File: src/rtl/inner_wb_burst_bridge_pkg.sv
// +--------------------------------------------------------------------------+
// | inner_wb_burst_bridge_pkg: shared bus defaults and FSM state encoding.    |
// | Rev 1.0                                                                  |
// +--------------------------------------------------------------------------+
`default_nettype none

`ifndef WB_ADDR_W
`define WB_ADDR_W 24
`endif

`ifndef WB_TIMEOUT_DEFAULT
`define WB_TIMEOUT_DEFAULT 255
`endif

// Burst tags to (beat count - 1); the 8-beat tag wins when both are set.
`ifndef WB_BURST_LAST
`define WB_BURST_LAST(tag4, tag8) ((tag8) ? 3'd7 : ((tag4) ? 3'd3 : 3'd0))
`endif

package inner_wb_burst_bridge_pkg;

  typedef enum logic [1:0] {
    ST_IDLE  = 2'd0,
    ST_ISSUE = 2'd1,
    ST_RESP  = 2'd2
  } state_e;

  function automatic logic [2:0] burst_last(input logic tag4, input logic tag8);
    return `WB_BURST_LAST(tag4, tag8);
  endfunction

endpackage

`default_nettype wire

File: src/rtl/wb_timeout_cnt.sv
// +--------------------------------------------------------------------------+
// | wb_timeout_cnt: saturating wait counter with clear/enable and expiry.     |
// | Rev 1.0                                                                  |
// +--------------------------------------------------------------------------+
`default_nettype none

module wb_timeout_cnt #(
  parameter int LIMIT = 255
) (
  input  logic clk,
  input  logic rst_n,
  input  logic clr,
  input  logic en,
  output logic expired
);

  localparam int c_cnt_w = $clog2(LIMIT + 1);
  localparam logic [c_cnt_w-1:0] c_limit = c_cnt_w'(LIMIT);

  logic [c_cnt_w-1:0] r_cnt;

  always_ff @(posedge clk or negedge rst_n) begin
    if (!rst_n) begin
      r_cnt <= '0;
    end else if (clr) begin
      r_cnt <= '0;
    end else if (en && (r_cnt != c_limit)) begin
      r_cnt <= r_cnt + 1'b1;
    end
  end

  assign expired = (r_cnt == c_limit);

endmodule

`default_nettype wire

File: src/rtl/inner_wb_burst_bridge.sv
// +--------------------------------------------------------------------------+
// | inner_wb_burst_bridge: replays tagged bursts as locked single-beat        |
// | wishbone accesses with wrapping addresses and per-beat timeout. Rev 1.0   |
// +--------------------------------------------------------------------------+
`default_nettype none

module inner_wb_burst_bridge
  import inner_wb_burst_bridge_pkg::*;
#(
  parameter int ADDR_W  = `WB_ADDR_W,
  parameter int DATA_W  = 16,
  parameter int TIMEOUT = `WB_TIMEOUT_DEFAULT
) (
  input  logic              i_clk,
  input  logic              i_rst,
  input  logic              u_wb_cyc,
  input  logic              u_wb_stb,
  input  logic              u_wb_we,
  input  logic [ADDR_W-1:0] u_wb_adr,
  input  logic [DATA_W-1:0] u_wb_o_dat,
  input  logic [1:0]        u_wb_sel,
  input  logic              u_wb_4_burst,
  input  logic              u_wb_8_burst,
  output logic [DATA_W-1:0] u_wb_i_dat,
  output logic              u_wb_ack,
  output logic              u_wb_err,
  output logic              d_wb_cyc,
  output logic              d_wb_stb,
  output logic              d_wb_we,
  output logic [ADDR_W-1:0] d_wb_adr,
  output logic [DATA_W-1:0] d_wb_o_dat,
  output logic [1:0]        d_wb_sel,
  input  logic [DATA_W-1:0] d_wb_i_dat,
  input  logic              d_wb_ack,
  input  logic              d_wb_err,
  output logic              o_timeout
);

  state_e              r_state, w_state;
  logic [2:0]          r_beat, w_beat, r_last, w_last, w_beat_inc;
  logic [ADDR_W-1:0]   r_base, w_base, w_mask, w_wrap_adr;
  logic                w_d_cyc, w_d_stb, w_d_we;
  logic [ADDR_W-1:0]   w_d_adr;
  logic [DATA_W-1:0]   w_d_dat, w_u_dat;
  logic [1:0]          w_d_sel;
  logic                w_u_ack, w_u_err, w_tmo, w_expired;

  wb_timeout_cnt #(.LIMIT(TIMEOUT)) u_tmo (
    .clk     (i_clk),
    .rst_n   (i_rst),
    .clr     (r_state != ST_ISSUE),
    .en      (r_state == ST_ISSUE),
    .expired (w_expired)
  );

  // Next beat address stays inside the N-aligned line; r_last doubles as the wrap mask.
  assign w_beat_inc = r_beat + 3'd1;
  assign w_mask     = ADDR_W'(r_last);
  assign w_wrap_adr = (r_base & ~w_mask) | ((r_base + ADDR_W'(w_beat_inc)) & w_mask);

  always_comb begin
    w_state = r_state;
    w_beat  = r_beat;
    w_last  = r_last;
    w_base  = r_base;
    w_d_cyc = d_wb_cyc;
    w_d_stb = d_wb_stb;
    w_d_we  = d_wb_we;
    w_d_adr = d_wb_adr;
    w_d_dat = d_wb_o_dat;
    w_d_sel = d_wb_sel;
    w_u_dat = u_wb_i_dat;
    w_u_ack = 1'b0;
    w_u_err = 1'b0;
    w_tmo   = 1'b0;

    case (r_state)
      ST_IDLE: begin
        w_d_cyc = 1'b0;
        w_d_stb = 1'b0;
        if (u_wb_cyc && u_wb_stb) begin
          w_base  = u_wb_adr;
          w_last  = burst_last(u_wb_4_burst, u_wb_8_burst);
          w_beat  = 3'd0;
          w_d_we  = u_wb_we;
          w_d_adr = u_wb_adr;
          w_d_dat = u_wb_o_dat;
          w_d_sel = u_wb_sel;
          w_d_cyc = 1'b1;
          w_d_stb = 1'b1;
          w_state = ST_ISSUE;
        end
      end

      ST_ISSUE: begin
        // An upstream abandon outranks any response landing the same cycle.
        if (!u_wb_cyc) begin
          w_d_cyc = 1'b0;
          w_d_stb = 1'b0;
          w_state = ST_IDLE;
        end else if (d_wb_err) begin
          w_u_err = 1'b1;
          w_d_cyc = 1'b0;
          w_d_stb = 1'b0;
          w_state = ST_IDLE;
        end else if (d_wb_ack) begin
          w_u_dat = d_wb_i_dat;
          w_u_ack = 1'b1;
          w_d_stb = 1'b0;
          w_state = ST_RESP;
        end else if (w_expired) begin
          w_u_err = 1'b1;
          w_tmo   = 1'b1;
          w_d_cyc = 1'b0;
          w_d_stb = 1'b0;
          w_state = ST_IDLE;
        end
      end

      ST_RESP: begin
        if (!u_wb_cyc || (r_beat == r_last)) begin
          w_d_cyc = 1'b0;
          w_d_stb = 1'b0;
          w_state = ST_IDLE;
        end else if (u_wb_stb) begin
          w_beat  = w_beat_inc;
          w_d_adr = w_wrap_adr;
          w_d_dat = u_wb_o_dat;
          w_d_sel = u_wb_sel;
          w_d_stb = 1'b1;
          w_state = ST_ISSUE;
        end
      end

      default: begin
        w_d_cyc = 1'b0;
        w_d_stb = 1'b0;
        w_state = ST_IDLE;
      end
    endcase
  end

  always_ff @(posedge i_clk or negedge i_rst) begin
    if (!i_rst) begin
      r_state    <= ST_IDLE;
      r_beat     <= 3'd0;
      r_last     <= 3'd0;
      r_base     <= '0;
      d_wb_cyc   <= 1'b0;
      d_wb_stb   <= 1'b0;
      d_wb_we    <= 1'b0;
      d_wb_adr   <= '0;
      d_wb_o_dat <= '0;
      d_wb_sel   <= 2'b00;
      u_wb_i_dat <= '0;
      u_wb_ack   <= 1'b0;
      u_wb_err   <= 1'b0;
      o_timeout  <= 1'b0;
    end else begin
      r_state    <= w_state;
      r_beat     <= w_beat;
      r_last     <= w_last;
      r_base     <= w_base;
      d_wb_cyc   <= w_d_cyc;
      d_wb_stb   <= w_d_stb;
      d_wb_we    <= w_d_we;
      d_wb_adr   <= w_d_adr;
      d_wb_o_dat <= w_d_dat;
      d_wb_sel   <= w_d_sel;
      u_wb_i_dat <= w_u_dat;
      u_wb_ack   <= w_u_ack;
      u_wb_err   <= w_u_err;
      o_timeout  <= w_tmo;
    end
  end

endmodule

`default_nettype wire

File: config.mk
export PLATFORM = ihp-sg13g2
export DESIGN_NAME = inner_wb_burst_bridge
export DESIGN_NICKNAME = d
export VERILOG_FILES = /design/src/rtl/inner_wb_burst_bridge_pkg.sv /design/src/rtl/wb_timeout_cnt.sv /design/src/rtl/inner_wb_burst_bridge.sv
export SDC_FILE = /design/constraint.sdc
export NUM_CORES = 1
export LEC_CHECK = 0
export ABC_CLOCK_PERIOD_IN_PS = 1100
export BUFFER_PORTS_ARGS = -buffer_cell sg13g2_buf_2
export CORE_ASPECT_RATIO = 1.5
export CORE_MARGIN = 24
export CORE_UTILIZATION = 35
export DETAILED_ROUTE_END_ITERATION = 8
export GPL_TIMING_DRIVEN = 0
export PLACE_DENSITY_LB_ADDON = 0.08
export SETUP_SLACK_MARGIN = 0.5
export SLEW_MARGIN = 25
export SYNTH_ARGS = -nofsm -noshare
export SYNTH_HDL_FRONTEND = slang
export SYNTH_SLANG_ARGS = --single-unit
export TNS_END_PERCENT = 30
File: constraint.sdc
create_clock -name i_clk -period 1.1 [get_ports i_clk]
set_input_delay 0.055 -clock i_clk [delete_from_list [all_inputs] [get_ports i_clk]]
set_output_delay 0.055 -clock i_clk [all_outputs]
set_load 0.01 [all_outputs]
Word-level counts from Yosys, hierarchy flattened --
Index checks and enable logic that the tools add are counted.
Word-level totals: word-level logic and storage cells 103, output and inout bits 64, input port bits 67, bits in registers 104
Operators by class: reduce and logical (&&, ||, !) cells 13, multiplexer cells 53, bitwise operators 5, equal/unequal tests 14, $add $sub $neg 3
Operators with widths (count):
- 24-bit 2-to-1 mux | 3
- 16-bit 2-to-1 mux | 3
- 24-bit one-hot mux with 2 select lines | 1
- 16-bit one-hot mux with 2 select lines | 1
- 24-bit by 3-bit adder with 24-bit output | 1
- 24-bit AND | 1
- 24-bit by 3-bit AND with 24-bit output | 1
- 3-bit inverter with 24-bit output | 1
- 24-bit bitwise OR | 1
- 1-bit 2-to-1 mux | 23
- 2-bit 2-to-1 mux | 11
- 8-bit 2-to-1 mux | 2
- 3-bit 2-to-1 mux | 4
- 8-bit by 1-bit adder with 8-bit output (second input constant) | 1
- 8-bit equality test (second input constant) | 1
- 2-bit inequality test (second input constant) | 4
- 4-bit inequality test (second input constant) | 2
- 8-bit inequality test (second input constant) | 1
- 4-bit AND reduction | 2
- 1-bit one-hot mux with 3 select lines | 2
- 2-bit one-hot mux with 3 select lines | 1
- 3-bit one-hot mux with 2 select lines | 1
- 3-bit AND reduction | 2
- 5-bit inequality test (second input constant) | 1
- 14 further kinds | 17

Longest topological paths before layout --
Gate-level depths: netlist of run 1.
depth after elaboration 7, gate-level depth with buffers 7, gate-level depth less buffers 5

By module --
From an unflattened synthesis of run 1, not the netlist that was laid out.
Second synthesis, totals: cells, all modules 382, area total of the unflattened synthesis 8391.6 um2
By module, submodules not included:
- inner_wb_burst_bridge | cells each 336, sequential area each 4653.9 um2, area each 7629.5 um2, instances 1
- wb_timeout_cnt | cells each 46, sequential area each 391.9 um2, area each 762.0 um2, instances 1

Worst setup path after synthesis of run 1 --
No wires, ideal clock.
path type reg-to-reg, start reg r_state[1], end reg u_wb_i_dat[10], stages on the path, launching flop included 7, setup time 122 ps, path buffers 2, arrival 839 ps, setup slack 140 ps, period minus slack after synthesis 960 ps, cells stage by stage dfrbpq_1 nand3b_1 nor2_2 and2_1 buf_8 buf_16 mux2_1
On the way: longest elaborated chain between the ends 2
Ends and longest elaborated chain:
- start, declared | RTL line inner_wb_burst_bridge.sv:39 | state_e r_state, w_state;
- start signal, assigned | RTL line inner_wb_burst_bridge.sv:160 | r_state <= w_state;
- 2-bit by 1-bit equality test with 1-bit output | RTL line inner_wb_burst_bridge.sv:77 | case (r_state)
- 4-bit AND reduction (no source line)
- end signal, assigned | RTL line inner_wb_burst_bridge.sv:170 | u_wb_i_dat <= w_u_dat;
- end, declared | RTL line inner_wb_burst_bridge.sv:24 | output logic [DATA_W-1:0] u_wb_i_dat,
No other way between the ends. A chain may end at the register's enable or synchronous reset.

Worst setup path in the final report of run 1 --
start reg r_state[1], end reg u_wb_err
On the way: longest elaborated chain between the ends 2
Ends and longest elaborated chain:
- 2-bit by 1-bit equality test with 1-bit output | RTL line inner_wb_burst_bridge.sv:77
- 1-bit 2-to-1 mux | RTL line inner_wb_burst_bridge.sv:77
- via w_u_err | RTL line inner_wb_burst_bridge.sv:46 | logic w_u_ack, w_u_err, w_tmo, w_expired;
- end signal, assigned | RTL line inner_wb_burst_bridge.sv:172 | u_wb_err <= w_u_err;
- end, declared | RTL line inner_wb_burst_bridge.sv:26 | output logic u_wb_err,
The timed path passes the listed nets, and every way through them passes these cells.

==> summary.md, run 1 <==
| Metric | Value |
|---|---|
| Largest net degree at the start of global routing | 17 |
| Yosys warning count | 1 |
| Post-place setup slack | -0.508 ns |
| Die Ht | 235 um |
| Placed cells | 533 |
| CP endpoint kind | register |
| Max-Slew Margin vs Limit | 90.4% |
| CTS tree | done |
| 1st-iter DRT viols | between 150 and 200 |
| Crit path setup slack, layout | -0.169 ns |
| Tot Pwr | about 11000 uW |
| Pleak | 0.723 uW |
| Synth unique cells | 27 |
| Reg area | 5100 um2 |
| Synth Instances | 365 |
| Top FF cell, synth | dfrbpq_1 |
| Final setup fails | 46 |
| Filler cells | 1113 |
| CP Max Fanout | 2 |
| Layout Area Growth over Synthesis | 65.6% |
| Die ar. | 40500 um2 |
| Share of layout cells above drive strength 1 | 43.3% |
| Avg Cell Area, Syn | roughly 22 um2 |
| Synth top cells by count | dfrbpq_1, mux2_1, a21oi_1 |
| Final nets | 730 |
| H-tree Lvls | 4 |
| Pins over their fanout limit | 1 |
| Most common cell in the netlist | dfrbpq_1 |
| DRC | 0 |
| Clock Latency Late Sink | between 0.2 and 0.3 ns |
| # port buffers | 130 |
| Multi-input gate area | 2980 um2 |
| 1st-pass router iterations | 4 |
| CP required | 1.28 ns |
| Yosys reg bits | 103 |
| Data arrival time of the worst path | 1.45 ns |
| Peak VDD IR | 0.0133 V |
| Total number of vias | between 3k and 4k |
| Min Hold Slack | -0.0195 ns |
| GRT Util Overall | 6.78% |
| Placer Congestion | 0.537 |
| Syn Nets | 432 |
| Post-DR vias/cell | 5.47 |
| Power Density | around 840 nW/um2 |
| HP Class | input pin to register |
| Cell Area, Synth | roughly 8000 um2 |
| Initial antenna violation count | 0 |
| Share of the synthesized area in the top cell type | 62.0% |
| Final std cells w/o fill | 676 |
| IO Pins | 131 |
| Clock Skew | 0.00292 ns |
| CTS Buf Count | 17 |
| Die width | 172 um |
| Clock Pin Slew Worst Setup and Hold Paths | roughly 0.030 ns |
| HPWL after DPL | 14.7 mm |
| Violated checks | negative hold slack, max-fanout violations, negative setup slack |
| Tapcells | 0 |
| Unrepaired setup endpoints after global routing | yes |
| Final wirelength | a little over 20 mm |
| First-pass GRT wire length | 30.1 mm |
| Measured slew at the worst slew-check pin | between 0.2 and 0.25 ns |
| Residual overflow from global routing | 0 |
| Worst Setup Path Type | register to register |
| Vias in the first global route | 4198 |
| Post-synthesis sequential area ratio | 62.0% |
| Fin. Hold Viols | 1 |
| Slew Limit Fails | 0 |
| Clk buf depth | 2 |
| Root buf cell | buf_8 |
| Core Box Area | 22600 um2 |
| Antenna-violating nets left | 0 |
| Site Rows | 48 |
| Setup crit start kind | register |
| Outcome | finished, violations left |
| Starting Density | 36.1% |
| Fmax | 0.788 GHz |
| Synth area leaders | dfrbpq_1, mux2_1, a21oi_1, nor2_1, and2_1 |
| Antenna diodes | 0 |
| Tcrit/Tclk final | 115% |
| WL/cell | 30.0 um |
| Max_cap viols | 0 |
| Synth area leader | dfrbpq_1 |
| CTS sink count | 103 |
| Crit path time final | 1.27 ns |
| Sum of negative setup slack | -2.25 ns |
sequential cells by signal, indices dropped and copies added, names as in the netlist, 2 cells and up:
name	flops
r_state	2
u_wb_i_dat	16
r_last	2
r_base	24
d_wb_o_dat	16
u_tmo.r_cnt	8
d_wb_sel	2
d_wb_adr	24
r_beat	3
layout by cell type (no fill, tap or decap):
| cell | n |
|---|---|
| xnor2_1 | 2 |
| nor2_2 | 15 |
| nor2_1 | 21 |
| nand2_1 | 3 |
| or3_1 | 3 |
| nor3_2 | 1 |
| nor3_1 | 2 |
| buf_8 | 31 |
| nand3_1 | 5 |
| nor2b_2 | 1 |
| a21o_1 | 2 |
| buf_4 | 7 |
| dfrbpq_1 | 75 |
| a21oi_2 | 31 |
| dlygate4sd3_1 | 64 |
| nand2b_1 | 9 |
| and3_2 | 1 |
| inv_1 | 14 |
| and2_2 | 1 |
| buf_2 | 133 |
| buf_1 | 46 |
| o21ai_1 | 14 |
| and3_1 | 1 |
| buf_16 | 42 |
| nand4_1 | 4 |
| mux2_1 | 63 |
| a221oi_1 | 1 |
| xor2_1 | 5 |
| dfrbpq_2 | 28 |
| nand3b_1 | 5 |
| nand2_2 | 2 |
| and2_1 | 25 |
| a21oi_1 | 19 |
critical path, cell delays in order, from the launching register on:
cell and delay, ns:
dfrbpq_2 0.18, nand3b_1 0.11, buf_1 0.09, buf_1 0.06, buf_1 0.06, buf_1 0.06, buf_1 0.06, buf_1 0.07
buf_1 0.07, buf_1 0.07, buf_1 0.07, buf_1 0.07, buf_1 0.07, buf_2 0.08, nor2_2 0.04
power by group:
group | switching, uW | internal (uW)
clock network | 1150 | 2260
logic | 645 | 1140
registers | 244 | 5860
total | 2030 | 9270
per-stage QoR:
step           area, um2  utilization, %
3_3_place_gp        9340            41.4
6_report           13500            59.7
2_1_floorplan       8160               -
5_1_grt            13500            59.7
4_1_cts            13100            58.1
3_5_place_dp        9620            42.6
cells by family after synthesis:
family | synth area share (%)
buf+inv | 4.24
flops | 62.0
mux | 14.0
compound gates | 7.69
simple gates | 10.7
xor+xnor | 1.25
what timing repair did:
item,CTS,global route
setup buffers,40,7
gates resized for setup,161,50
pin swaps,17,8
hold endpoints to repair,85,3
setup endpoints to repair,229,191
hold buffers,63,1
final timing paths:
kind                            slack [ns]  cells after the start                         end                startpoint
min in group asynchronous             0.19                      3  u_wb_i_dat[11]$_DFFE_PN0P_                     i_rst
worst max register to register       -0.17                     14          u_wb_err$_DFF_PN0_    r_state[1]$_DFFE_PN0P_
worst min register to register        0.30                      2    d_wb_adr[18]$_DFFE_PN0P_  d_wb_adr[18]$_DFFE_PN0P_
max in group asynchronous             0.53                      5       r_base[9]$_DFFE_PN0P_                     i_rst
worst min-delay path                 -0.02                      3         o_timeout$_DFF_PN0_                  d_wb_ack
worst max-delay path                 -0.17                     14          u_wb_err$_DFF_PN0_    r_state[1]$_DFFE_PN0P_
area by class of cell:
type | count | area share [%]
clock buffers | 23 | 5.89
plain buffers | 21 | 4.57
repair buffers | 279 | 29.1
multi-input cells | 236 | 22.1
inverters | 5 | 0.202
flip-flops and latches | 103 | 37.8
clock inverters | 9 | 0.364
metal layers:
metal   global-route usage (%)  routed length [um]  vias to the layer above
Metal4                  0.0876                 400                        0
Metal1                       -                   -                     1959
Metal2                    17.2               11100                     1707
Metal5                       0                   0                        -
Metal3                    10.5                8810                       31
Note: power is estimated with default switching activity, not from simulation.
==> inputs of run 2 (changes only) <==
ABC_AREA = 1   (was default)
==> run 2 against run 1 <==
Against the previous run: the flow finishes with violations (max-fanout violations, negative setup slack); non-clock buffer count rose by 15; power rose by 1.5%; critical path depth up 1; clock power fell by 2%; global-route usage hardly changed; via count grew 7.2%; worst setup slack worse by 0.16 ns; critical path type unchanged.
==> summary.md, run 2 <==
| Metric | Value |
|---|---|
| HPWL after DPL | 15.0 mm |
| Tapcells | 0 |
| Crit path time final | 1.43 ns |
| Synth area leaders | dfrbpq_1, mux2_1, o21ai_1, nand2_1, a21oi_1 |
| Clock Pin Slew Worst Setup and Hold Paths | 0.03 ns |
| GRT Util Overall | slightly below 7% |
| Largest net degree at the start of global routing | 17 |
| Metal3 wire length | 8.37 mm |
| Crit path setup slack, layout | -0.332 ns |
| Yosys reg bits | approximately 100 |
| Max-Slew Margin vs Limit | 90.1% |
| Synth Instances | roughly 430 |
| Unrepaired setup endpoints after global routing | yes |
| Max_cap viols | 0 |
| # port buffers | 130 |
| HP Class | input pin to register |
| Filler cells | 1215 |
| Pins over their fanout limit | 1 |
| Final wirelength | 20.7 mm |
| Layer carrying the most global-route usage | Metal2 |
| Reg area | 5070 um2 |
| 1st-pass router iterations | 4 |
| Synth unique cells | 23 |
| H-tree Lvls | 4 |
| Top FF cell, synth | dfrbpq_1 |
| Violated checks | max-fanout violations, negative setup slack |
| Setup crit start kind | register |
| Core Box Area | 23100 um2 |
| Root buf cell | buf_8 |
| HP Start | u_wb_cyc |
| CP Max Fanout | 5 |
| Tcrit/Tclk final | 130% |
| Residual overflow from global routing | 0 |
| Fin. Hold Viols | 0 |
| Synth top cells by count | dfrbpq_1, nand2_1, o21ai_1 |
| Origin of the critical flop-to-flop path | r_last[1]$_DFFE_PN0P_ |
| Avg Cell Area, Syn | 19.1 um2 |
| Post-synthesis sequential area ratio | 61.3% |
| Most common cell in the netlist | dfrbpq_1 |
| CP endpoint kind | register |
| CTS Buf Count | 17 |
| Compound-Gate Fraction of Synth Area | 10.1% |
| Pleak | 0.749 uW |
| Critical path startpoint | r_last[1]$_DFFE_PN0P_ |
| Power Density | 866 nW/um2 |
| CTS sink count | 103 |
| DRC | 0 |
| Share of the synthesized area in the top cell type | 61.3% |
| Post-DR vias/cell | 5.28 |
| Clock Skew | 0.00776 ns |
| Main combinational cell family by area after synthesis | simple AND/OR/NAND/NOR gates |
| Sum of negative setup slack | -9.01 ns |
| CTS tree | done |
| Commonest non-fill, non-tap cell in the layout | buf_2 |
| Measured slew at the worst slew-check pin | 0.248 ns |
| Fmax | 0.698 GHz |
| Final setup fails | 61 |
| Global-route track usage on Metal3 | 10.1% |
| Slew Limit Fails | 0 |
| Clk buf depth | 2 |
| Placer Congestion | 0.541 |
| Antenna-violating nets left | 0 |
| Total number of vias | 3963 |
| Die ar. | 40900 um2 |
| Peak VDD IR | 0.0128 V |
| Metal4 Wirelength | 402 um |
| Metal4 Use GR | 0% |
| Fraction of the mapped netlist area in simple logic gates | 12.3% |
| Final nets | 810 |
| WL Metal2 | 11.9 mm |
| Outcome | finished, violations left |
| Initial antenna violation count | 0 |
| Min Hold Slack | 0.0106 ns |
| Site Rows | 49 |
| Layout Area Growth over Synthesis | 60.9% |
| First-pass GRT wire length | 30.9 mm |
| XOR/XNOR Fraction of Synth Area | less than 1% |
| Share of layout cells above drive strength 1 | a little over a third |
| Most frequent cells in the layout | buf_2, dfrbpq_1, dlygate4sd3_1, buf_1, o21ai_1 |
| Worst Setup Path Type | register to register |
| Synth area leader | dfrbpq_1 |
| Syn Nets | 498 |
| Final std cells w/o fill | 750 |
| IO Pins | 131 |
| Antenna diodes | 0 |
| Yosys warning count | 1 |
| Die width | 173 um |
| Largest registers | d_wb_adr: 24 flops, r_base: 24 flops |
| 1st-iter DRT viols | 215 |
| Clock Latency Late Sink | 0.30 ns |
| Post-synthesis mux area share | between 7 and 8% |
| Starting Density | between 30% and 40% |
| Die Ht | 236 um |
| WL/cell | approximately 28 um |
| Data arrival time of the worst path | 1.61 ns |
| Placed cells | 598 |
| Metal2 Use GR | 18.0% |
| CP required | ~1.3 ns |
| Cell Area, Synth | 8240 um2 |
| Vias in the first global route | 4319 |
| Multi-input gate area | ~2700 um2 |
[run 2: cell types whose count changed in the layout (fill, tap and decap cells not counted), sizes merged, moves of 3 or more]
cell,previous run,this run
nand2,5,74
o21ai,14,57
inv,14,55
mux2,63,36
and2,26,0
a21oi,50,31
buf,259,269
nand2b,9,3
nand3b,5,0
xor2,5,0
a22oi,0,3
or3,3,0
[run 2: logic make-up (layout without fill, tap and decap cells)]
logic type / Yosys count / after routing
AOI/OAI and AO/OA: 91 / 91
xor gates and xnor gates: 3 / 3
buffers and inverters: 68 / 387
DFF: 103 / 103
muxes: 36 / 36
and+or+nand+nor: 130 / 130
[run 2: path summary, 6_finish.rpt]
check                      cells past startpoint                    endpoint  slack, ns
max                                           15        d_wb_cyc$_DFFE_PN0P_      -0.33
min                                            3      r_state[1]$_DFFE_PN0P_       0.01
max reg2reg                                   15        d_wb_cyc$_DFFE_PN0P_      -0.33
min reg2reg                                    2    d_wb_adr[14]$_DFFE_PN0P_       0.28
max in group asynchronous                      5  u_wb_i_dat[13]$_DFFE_PN0P_       0.56
min in group asynchronous                      2  u_tmo.r_cnt[7]$_DFFE_PN0P_       0.17
[run 2: final cells by class]
| class | instances | area share (%) |
|---|---|---|
| clock inverters | 9 | 0.370 |
| multi-input cells | 260 | 20.1 |
| plain buffers | 22 | 3.74 |
| flip-flops and latches | 103 | 38.3 |
| clock buffers | 17 | 5.65 |
| repair buffers | 293 | 29.8 |
| inverters | 46 | 2.05 |
[run 2: through the flow]
stage	area (um2)	worst slack, ns	util (%)	power, uW
detailed placement	9720	-0.717	42.0	7630
global placement	9450	-0.544	40.9	7590
global route	13300	-0.496	57.3	11900
floorplan	8270	0.0510	-	6850
finish	13300	-0.332	57.3	11500
CTS	12800	-0.276	55.4	11500
[run 2: critical path, stage by stage (launching register included)]
cell	delay, ns
dfrbpq_2	0.20
inv_2	0.06
a22oi_1	0.09
nand3_1	0.17
nand3_1	0.09
buf_1	0.08
buf_1	0.06
buf_1	0.06
buf_1	0.06
buf_1	0.07
buf_1	0.07
buf_1	0.07
buf_1	0.06
nand3_1	0.08
nand2_1	0.05
nand2_1	0.04
[run 2: report_power, final]
group          switching [uW]  total [uW]  internal (uW)
Clock                    1130        3330           2200
Combinational             757        1920           1160
Sequential                250        6230           5980
Total                    2130       11500           9340
[run 2: metal layers]
metal	vias to the layer above	share of wire, %
Metal1	2132	-
Metal2	1765	58
Metal3	64	40
Metal4	2	1.9
Metal5	-	0.0097
[run 2: repair_timing]
action	CTS	global route
hold buffers	63	0
pin swaps	17	9
hold endpoints to repair	66	0
cloned	0	0
setup buffers	46	17
endpoints found under the setup margin	198	170
gates resized for setup	124	40
==> inputs of run 3 (changes only) <==
CELL_PAD_IN_SITES_DETAIL_PLACEMENT = 0   (was default)
CELL_PAD_IN_SITES_GLOBAL_PLACEMENT = 2   (was default)
GPL_ROUTABILITY_DRIVEN = 0   (was default)
==> run 3 against run 2 <==
Against the previous run: the run ends with negative hold slack, max-fanout violations, negative setup slack unresolved; sequential cell count did not move; clock-buffer cell count rose by 6; clock skew fell by 0.0033 ns; worst setup slack got worse by 0.19 ns; non-clock buffer count rose by 2; worst hold slack got worse by 0.088 ns; wire length rose by 0.41%; clock power rose by 2%; final cell count rose by 1.1%; utilization rose by 1.5 points; power rose by 1.6%; critical path depth rose by 4; critical path type unchanged.
==> summary.md, run 3 (same netlist as run 2, synthesis figures left out) <==
| Metric | Value |
|---|---|
| Vias in the first global route | 4377 |
| WL/cell | 27.4 um |
| Switching share of power | 18.5% |
| Sequential group share of total power | roughly 54% |
| DRC | 0 |
| Fmax | 0.616 GHz |
| Layout Area Growth over Synthesis | 65.2% |
| Initial antenna violation count | 0 |
| Root buf cell | buf_8 |
| Final wirelength | between 20 and 25 mm |
| Worst Setup Path Type | register to register |
| Die width | approximately 170 um |
| Die Ht | 236 um |
| Clock Latency Late Sink | 0.30 ns |
| CP Max Fanout | 3 |
| Site Rows | 49 |
| H-tree Lvls | 4 |
| Largest net degree at the start of global routing | 17 |
| Final Core Density | 58.9% |
| Comb power frac | 17.3% |
| Share of layout cells above drive strength 1 | 38.1% |
| HPWL after DPL | 15.3 mm |
| Antenna diodes | 0 |
| Tot Pwr | 11700 uW |
| Total number of vias | 4029 |
| Peak VDD IR | 0.0157 V |
| CTS Buf Count | 17 |
| Antenna-violating nets left | 0 |
| CTS tree | done |
| CP required | 1.29 ns |
| Data arrival time of the worst path | approximately 1.8 ns |
| Finished Cell Area | 13600 um2 |
| Starting Density | 35.6% |
| First-pass GRT wire length | 31.0 mm |
| Clk pwr share | 29.1% |
| GRT Util Overall | under 10% |
| Crit path time final | ~1.6 ns |
| Residual overflow from global routing | 0 |
| 1st-pass router iterations | 4 |
| Clock Pin Slew Worst Setup and Hold Paths | 0.03 ns |
| Outcome | finished, violations left |
| CP endpoint kind | register |
| Core Box Area | between 20000 and 25000 um2 |
| Largest registers | d_wb_adr: 24 flops, r_base: 24 flops |
| Pins over their fanout limit | 1 |
| Cell Area, Placed | between 9000 and 10000 um2 |
| Commonest non-fill, non-tap cell in the layout | buf_2 |
| 1st-iter DRT viols | 188 |
| CTS sink count | approximately 100 |
| Min Hold Slack | -0.0777 ns |
| Tapcells | 0 |
| Internal power | 9500 uW |
| Pleak | 0.738 uW |
| IO Pins | 131 |
| Unrepaired setup endpoints after global routing | yes |
| HP Class | input pin to register |
| Setup crit start kind | register |
| Final nets | 812 |
| Violated checks | negative hold slack, max-fanout violations, negative setup slack |
| Fin. Hold Viols | 1 |
| Hold Buf Count CTS | 63 |
| Final setup fails | between 60 and 70 |
| Max-Slew Margin vs Limit | 90.6% |
| # port buffers | 130 |
| Die ar. | ~40000 um2 |
| Tcrit/Tclk final | 148% |
| Measured slew at the worst slew-check pin | 0.236 ns |
| Slew Limit Fails | 0 |
| Crit path setup slack, layout | -0.524 ns |
| Clk buf depth | 2 |
| Most frequent cells in the layout | buf_2, dfrbpq_1, buf_1, dlygate4sd3_1, o21ai_1 |
| Post-DR vias/cell | approximately 5.3 |
| Switching pwr | 2160 uW |
| Max_cap viols | 0 |
| Power Density | 857 nW/um2 |
| Clock Skew | 0.00447 ns |
-- run 3: cell types whose count changed in the layout (fill, tap and decap cells not counted), moves of 4 or more --
cell      change
dfrbpq_2      +6
dfrbpq_1      -6
nor2_2        +4
nor2_1        -4
buf_2         +8
buf_4         -6
buf_8         -6
buf_16       +10
-- run 3: path summary, 6_finish.rpt --
| path | from | end | slack, ns | cells past startpoint |
|---|---|---|---|---|
| hold reg to reg | d_wb_adr[2]$_DFFE_PN0P_ | d_wb_adr[2]$_DFFE_PN0P_ | 0.28 | 2 |
| min in group asynchronous | i_rst | r_base[12]$_DFFE_PN0P_ | 0.17 | 3 |
| max in group asynchronous | i_rst | u_wb_i_dat[12]$_DFFE_PN0P_ | 0.57 | 5 |
| setup / recovery | r_beat[0]$_DFFE_PN0P_ | d_wb_stb$_DFFE_PN0P_ | -0.52 | 19 |
| setup reg to reg | r_beat[0]$_DFFE_PN0P_ | d_wb_stb$_DFFE_PN0P_ | -0.52 | 19 |
| hold / removal | d_wb_ack | r_state[0]$_DFFE_PN0P_ | -0.08 | 2 |
-- run 3: what timing repair did --
action                                  CTS  global route
gates resized for setup                 122            77
pin swaps                                27            38
setup buffers                            48            15
endpoints found under the setup margin  250           191
endpoints found under the hold margin    65             2
-- run 3: cell type report --
type	count	area, um2
plain buffers	22	684
clock buffers	23	793
clock inverters	9	49.0
fillers	1181	9510
inverters	46	263
multi-input cells	260	2700
flip-flops and latches	103	5080
repair buffers	295	4030
-- run 3: critical path, stage by stage (launching register included) --
cell	delay, ns
dfrbpq_2	0.18
buf_8	0.07
nand2_2	0.04
o21ai_1	0.05
nand3_1	0.08
buf_1	0.10
buf_1	0.07
buf_1	0.07
buf_1	0.07
buf_1	0.06
buf_1	0.07
buf_1	0.08
buf_1	0.07
buf_2	0.07
buf_1	0.07
buf_1	0.06
nand4_1	0.12
o21ai_1	0.08
nand2_1	0.07
nand2_1	0.03
-- run 3: power by group through the flow --
stage	clock network, uW	registers (uW)	logic (uW)
after floorplan	0	6300	558
after global placement	0	6230	1360
after detailed placement	0	6230	1410
after CTS	3480	6210	1850
after global routing	3610	6310	2190
final	3390	6250	2010
-- run 3: per-stage QoR --
stage	cells	setup TNS [ns]	setup WS, ns
final	758	-17.24	-0.524
after CTS	743	-13.22	-0.410
after global placement	561	-57.67	-0.543
after floorplan	431	0	0.0510
after global routing	758	-23.42	-0.652
after detailed placement	600	-28.52	-0.721
-- run 3: per-layer routing --
metal   vias to the layer above  track usage [%]  routed length (um)
Metal4                       10            0.165                 222
Metal1                     2141                -                   -
Metal2                     1831             17.5               11700
Metal5                        -                0                  15
Metal3                       47             10.4                8800
